`config.mk`:
```
export PLATFORM = asap7
export DESIGN_NAME = hazard_controller
export DESIGN_NICKNAME = d
export VERILOG_FILES = /design/src/rtl/hazard_controller.sv
export SDC_FILE = /design/constraint.sdc
export NUM_CORES = 1
export LEC_CHECK = 0
export BUFFER_PORTS_ARGS = -buffer_cell BUFx2_ASAP7_75t_R
export CORE_MARGIN = 1
export CORE_UTILIZATION = 30
export CORNER = WC
export CTS_BUF_LIST = BUFx16f_ASAP7_75t_R
export DETAILED_ROUTE_END_ITERATION = 8
export HOLD_SLACK_MARGIN = 10.0
export PLACE_DENSITY = 0.61
export SETUP_SLACK_MARGIN = 15.0
export SLEW_MARGIN = 40
export SYNTH_ARGS = -nofsm -noshare
export SYNTH_HDL_FRONTEND = slang
export SYNTH_SLANG_ARGS = --single-unit
```
`constraint.sdc`:
```
# times in ps, capacitances in fF
create_clock -name CLK -period 310 [get_ports CLK]
set_input_delay 15.5 -clock CLK [delete_from_list [all_inputs] [get_ports CLK]]
set_output_delay 15.5 -clock CLK [all_outputs]
set_load 1 [all_outputs]
```
`src/rtl/hazard_controller.sv`:
```
// hazard_controller: pipeline sequencer for the 5-stage MIPS core.
// Drives the PC and pipeline-register enables/flushes for load-use stalls,
// dcache waits, taken-branch/jump flushes and halt.
// Optional build macro HAZARD_PERF_CNT_EN adds the stall/flush/dwait
// performance counters and their output ports.
module hazard_controller #(
  parameter int unsigned REGW = 5
`ifdef HAZARD_PERF_CNT_EN
  , parameter int unsigned CNTW = 32
`endif
) (
  input  logic            CLK,
  input  logic            nRST,
  input  logic            ihit,
  input  logic            dhit,
  input  logic            exm_dREN,
  input  logic            exm_dWEN,
  input  logic            idex_dREN,
  input  logic [REGW-1:0] idex_wsel,
  input  logic [REGW-1:0] ifid_rs,
  input  logic [REGW-1:0] ifid_rt,
  input  logic            exm_br_taken,
  input  logic            id_jump,
  input  logic            mwb_halt,
  output logic            pc_en,
  output logic            ifid_en,
  output logic            idex_en,
  output logic            exm_en,
  output logic            mwb_en,
  output logic            ifid_flush,
  output logic            idex_flush,
  output logic            exm_flush,
  output logic            mwb_flush,
  output logic            halt,
  output logic [1:0]      state
`ifdef HAZARD_PERF_CNT_EN
  , output logic [CNTW-1:0] stall_cnt,
  output logic [CNTW-1:0] flush_cnt,
  output logic [CNTW-1:0] dwait_cnt
`endif
);

  typedef enum logic [1:0] {
    RUN   = 2'd0,
    LDUSE = 2'd1,
    DWAIT = 2'd2,
    HALT  = 2'd3
  } state_t;

  state_t state_q, state_d;
  logic   halt_q;

  logic dmem_pend;
  logic lduse;

  // Raw control before reset gating.
  logic pc_r, ifid_en_r, idex_en_r, exm_en_r, mwb_en_r;
  logic ifid_fl_r, idex_fl_r, exm_fl_r, mwb_fl_r;

`ifdef HAZARD_PERF_CNT_EN
  logic ev_stall, ev_flush, ev_dwait;
`endif

  assign dmem_pend = (exm_dREN | exm_dWEN) & ~dhit;
  assign lduse     = idex_dREN & (idex_wsel != '0) &
                     ((idex_wsel == ifid_rs) | (idex_wsel == ifid_rt));

  // Priority decode of the current cycle's stall/flush controls and next state.
  always_comb begin
    pc_r      = 1'b1;
    ifid_en_r = 1'b1;
    idex_en_r = 1'b1;
    exm_en_r  = 1'b1;
    mwb_en_r  = 1'b1;
    ifid_fl_r = 1'b0;
    idex_fl_r = 1'b0;
    exm_fl_r  = 1'b0;
    mwb_fl_r  = 1'b0;
    state_d   = RUN;
`ifdef HAZARD_PERF_CNT_EN
    ev_stall  = 1'b0;
    ev_flush  = 1'b0;
    ev_dwait  = 1'b0;
`endif
    if (state_q == HALT || mwb_halt) begin
      // Whole pipe frozen; only reset leaves HALT.
      pc_r      = 1'b0;
      ifid_en_r = 1'b0;
      idex_en_r = 1'b0;
      exm_en_r  = 1'b0;
      mwb_en_r  = 1'b0;
      state_d   = HALT;
    end else if (dmem_pend) begin
      // Freeze upstream, bubble into MEM/WB so the access does not write back twice.
      pc_r      = 1'b0;
      ifid_en_r = 1'b0;
      idex_en_r = 1'b0;
      exm_en_r  = 1'b0;
      mwb_fl_r  = 1'b1;
      state_d   = DWAIT;
`ifdef HAZARD_PERF_CNT_EN
      ev_dwait  = 1'b1;
`endif
    end else if (exm_br_taken) begin
      ifid_fl_r = 1'b1;
      idex_fl_r = 1'b1;
      exm_fl_r  = 1'b1;
`ifdef HAZARD_PERF_CNT_EN
      ev_flush  = 1'b1;
`endif
    end else if (lduse && state_q != LDUSE) begin
      // The compare seen in LDUSE is stale (ID/EX holds the bubble), so it is skipped there.
      pc_r      = 1'b0;
      ifid_en_r = 1'b0;
      idex_fl_r = 1'b1;
      state_d   = LDUSE;
`ifdef HAZARD_PERF_CNT_EN
      ev_stall  = 1'b1;
`endif
    end else if (id_jump) begin
      ifid_fl_r = 1'b1;
`ifdef HAZARD_PERF_CNT_EN
      ev_flush  = 1'b1;
`endif
    end else if (!ihit) begin
      pc_r      = 1'b0;
      ifid_fl_r = 1'b1;
    end
  end

  // State and sticky halt flag.
  always_ff @(posedge CLK or negedge nRST) begin
    if (!nRST) begin
      state_q <= RUN;
      halt_q  <= 1'b0;
    end else begin
      state_q <= state_d;
      if (state_d == HALT) halt_q <= 1'b1;
    end
  end

`ifdef HAZARD_PERF_CNT_EN
  // Performance counters; events never fire in HALT so the counts freeze there.
  always_ff @(posedge CLK or negedge nRST) begin
    if (!nRST) begin
      stall_cnt <= '0;
      flush_cnt <= '0;
      dwait_cnt <= '0;
    end else begin
      if (ev_stall) stall_cnt <= stall_cnt + 1'b1;
      if (ev_flush) flush_cnt <= flush_cnt + 1'b1;
      if (ev_dwait) dwait_cnt <= dwait_cnt + 1'b1;
    end
  end
`endif

  assign pc_en      = nRST & pc_r;
  assign ifid_en    = nRST & ifid_en_r;
  assign idex_en    = nRST & idex_en_r;
  assign exm_en     = nRST & exm_en_r;
  assign mwb_en     = nRST & mwb_en_r;
  assign ifid_flush = nRST & ifid_fl_r;
  assign idex_flush = nRST & idex_fl_r;
  assign exm_flush  = nRST & exm_fl_r;
  assign mwb_flush  = nRST & mwb_fl_r;
  assign halt       = halt_q;
  assign state      = state_q;

endmodule
```
==> impl_summary.txt <==
----------------------------------------------------
[STA]
  Tmin final ... 351 ps
  Final worst path period share ... 113%
  Max Freq ... 2.85 GHz
  Clock skew after layout ... 1.28 ps
  Final Hold Violating Endpoints ... 0
  Actual slew at the worst max-slew pin ... 71.3 ps
  Final setup margin ... -40.5 ps
  Final hold slack ... 15.8 ps
  Final Max Tran Viols ... 0
  Worst max-slew margin expressed relative to the limit ... 77.7%
  RSZ-0062 raised after global routing ... yes
  Final setup violating endpoints ... 8

[Clock tree]
  Maximum buffer depth of the clock tree ... 2
  CTS HTree Levels ... 1
  Number of sinks on the clock net ... 3
  Root buffer cell ... BUFx16f_ASAP7_75t_R
  TritonCTS clock tree ... built
  Worst-Skew Late Latency ... 47 ps
  Register clock-pin slew on the reported worst setup and hold paths ... 10 ps
  Number of buffers created by CTS ... 3

[Detailed routing]
  Total wire length after detailed routing ... 168 um
  Vias per std cell ... 4.67
  Antenna Nets Post-Route ... 0
  Wire per inst ... 1.27 um
  First-pass iteration count of the detailed router ... 2
  Overall via count from detail_route ... 616
  WL M3 ... 75 um
  M2 Wirelength ... 58 um
  Initial detailed-routing violation count ... 4
  Number of remaining DRC errors ... 0
  Routed length on M4 ... 25 um
  Uppermost routed layer ... M5

[Synthesis]
  Post-synthesis cell count ... 47
  Netlist Area Pre-Place ... 5.69 um^2
  Cell variety after synth ... 17
  Register bit count reported by yosys ... 3
  Area fraction of the dominant cell type after synthesis ... 28.2%
  Largest cells by area after synthesis ... XNOR2x2_ASAP7_75t_R (28%), DFFASRHQNx1_ASAP7_75t_R (20%), OA211x2_ASAP7_75t_R (8.2%)
  Post-synthesis sequential area ratio ... 20.0%
  Mean cell area of the mapped netlist ... 0.121 um^2
  Post-synth top area cell ... XNOR2x2_ASAP7_75t_R
  Yosys warning count ... 1

[Critical path]
  Crit Path Max Fanout ... 4
  Worst endpoint required time ... 295 ps
  Type of destination of the critical path ... output pin
  Standard cell with the maximum stage delay on the critical path ... DFFASRHQNx1_ASAP7_75t_R
  CP cell instances ... INVx1 > OA211x2 > OA211x2 > AOI211x1 > BUFx3
  Delay contributed by the slowest stage of the critical path ... 89 ps
  Worst EP arrival ... 335 ps
  Critical path's most frequent cell ... OA211x2_ASAP7_75t_R
  Startpoint-to-endpoint class of the critical path ... register to output pin
  Critical Path Start Type ... register

[Placed design]
  Worst slack at placement ... -3.97 ps
  Count of input and output buffers ... 36
  Cell area reported after detailed placement ... 9.52 um^2
  Post-detailed-placement half-perimeter wirelength ... 135 um
  Cell count after placement ... 116
  Routability-driven placement congestion ratio ... 0.505

[Status]
  Status ... finished, violations left
  Violations in the final reports ... negative setup slack

[Die]
  I/O pin cnt ... 37
  Initial core utilization ... 32.5%
  Count of standard-cell rows ... 15
  DIE WIDTH ... 6.35 um
  Die footprint ... 40.4 um^2
  Chip Height ... 6.35 um
  Placeable core region ... 17.5 um^2

[Layout]
  Cell Count, Final, Fillers Out ... 132
  Area taken by flip-flops and latches ... 1.14 um^2
  Multi-input logic area ... 3.94 um^2
  Count of inserted antenna diode cells ... 0
  Most used cells in the layout excluding fill and tap cells ... BUFx2_ASAP7_75t_R (33), BUFx3_ASAP7_75t_R (18), XNOR2x2_ASAP7_75t_R (10)
  P&R area growth vs syn ... 104%
  Non-Filler Cell Area, Final ... 11.6 um^2
  Most common cell after layout, fill and taps aside ... BUFx2_ASAP7_75t_R
  Final design utilization ... 66.4%
  Fillers ... 103
  Number of nets in the final layout ... 128
  Share of layout cells above drive strength 1 ... 72.5%

[GRT]
  Total congestion overflow after global routing ... 0
  Wire length of the first global-routing pass ... 281 um
  Largest net degree at the start of global routing ... 5
  Total routing usage reported by global routing ... 5.51%
  Via count of the first global-routing pass ... 668

[Power]
  Power density normalized to cell area ... 7170 mW/mm^2
  Largest voltage drop on the vdd net ... 2.39 mV
  Leakage Power ... 172 nW

[Worst hold path]
  Path category of the worst min-delay check ... input pin to register

[Job]
  Max-capacitance violation count ... 0

----------------------------------------------------
-- state kept, by name (all words and copies together), names as in the netlist --
name	count
halt	1
state	2
-- per-stage QoR --
step	TNS, ps	power (mW)
6_report	-175	0.0834
5_1_grt	-250	0.0850
4_1_cts	-157	0.0836
3_5_place_dp	-3.97	0.0211
3_3_place_gp	-0.325	0.0209
2_1_floorplan	0	0.0143
-- area by class of cell --
cell class | instances | share of cell area (%)
inverters | 9 | 3.51
clock buffers | 3 | 8.28
repair buffers | 52 | 35.5
well taps | 30 | 7.53
tie cells | 3 | 1.13
flip-flops and latches | 3 | 9.79
multi-input cells | 31 | 33.9
clock inverters | 1 | 0.376
-- what timing repair did --
item,in CTS,in global routing
setup endpoints to repair,8,11
endpoints found under the hold margin,3,0
gates resized for setup,9,6
pin swaps,1,0
setup buffers,8,5
hold buffers,3,0
-- worst max-delay path, delay by kind of cell (launching register included) --
kind | cells | cell delay, ps
flops | 1 | 89
buf+inv | 2 | 53
compound gates | 3 | 145
-- routing by layer --
| layer | vias to the layer above | global-route usage, % |
|---|---|---|
| M2 | 299 | 10.2 |
| M1 | 261 | - |
| M3 | 45 | 10.2 |
| M7 | - | 0 |
| M6 | 0 | 0 |
| M4 | 11 | 3.92 |
| M5 | 0 | 2.95 |
-- final timing paths --
check,cells past startpoint,startpoint,slack [ps],to
max,5,state[1],-41,pc_en
min,4,dhit,16,state[1]
max reg2reg,5,state[1],-6,state[0]
min reg2reg,1,halt,80,halt
max in group asynchronous,4,nRST,260,halt
min in group asynchronous,4,nRST,32,state[1]
-- cell usage after synthesis --
cell type	instances
AND3x1_ASAP7_75t_R	2
AND5x1_ASAP7_75t_R	2
AO21x1_ASAP7_75t_R	1
AOI211x1_ASAP7_75t_R	1
BUFx2_ASAP7_75t_R	2
BUFx3_ASAP7_75t_R	1
DFFASRHQNx1_ASAP7_75t_R	3
INVx1_ASAP7_75t_R	9
NAND2x1_ASAP7_75t_R	3
NOR2x1_ASAP7_75t_R	2
NOR3x1_ASAP7_75t_R	1
OA211x2_ASAP7_75t_R	4
OA21x2_ASAP7_75t_R	3
OAI21x1_ASAP7_75t_R	1
OR5x1_ASAP7_75t_R	1
TIEHIx1_ASAP7_75t_R	1
XNOR2x2_ASAP7_75t_R	10
-- cell families after synthesis --
group                  after synthesis  share of synthesized area (%)
AND/OR/NAND/NOR                     11                           19.7
flip-flops                           3                           20.0
other                                1                          0.769
XOR/XNOR                            10                           28.2
AO/OA/AOI/OAI                       10                           20.3
buffers and inverters               12                           11.0
-- power by group --
group | internal (mW) | switching [mW] | leakage, nW
Sequential | 0.00781 | 0 | 9.30
Combinational | 0.00905 | 0.00485 | 141
Clock | 0.0524 | 0.00904 | 21.6
Power figures use the tool's default switching activity.
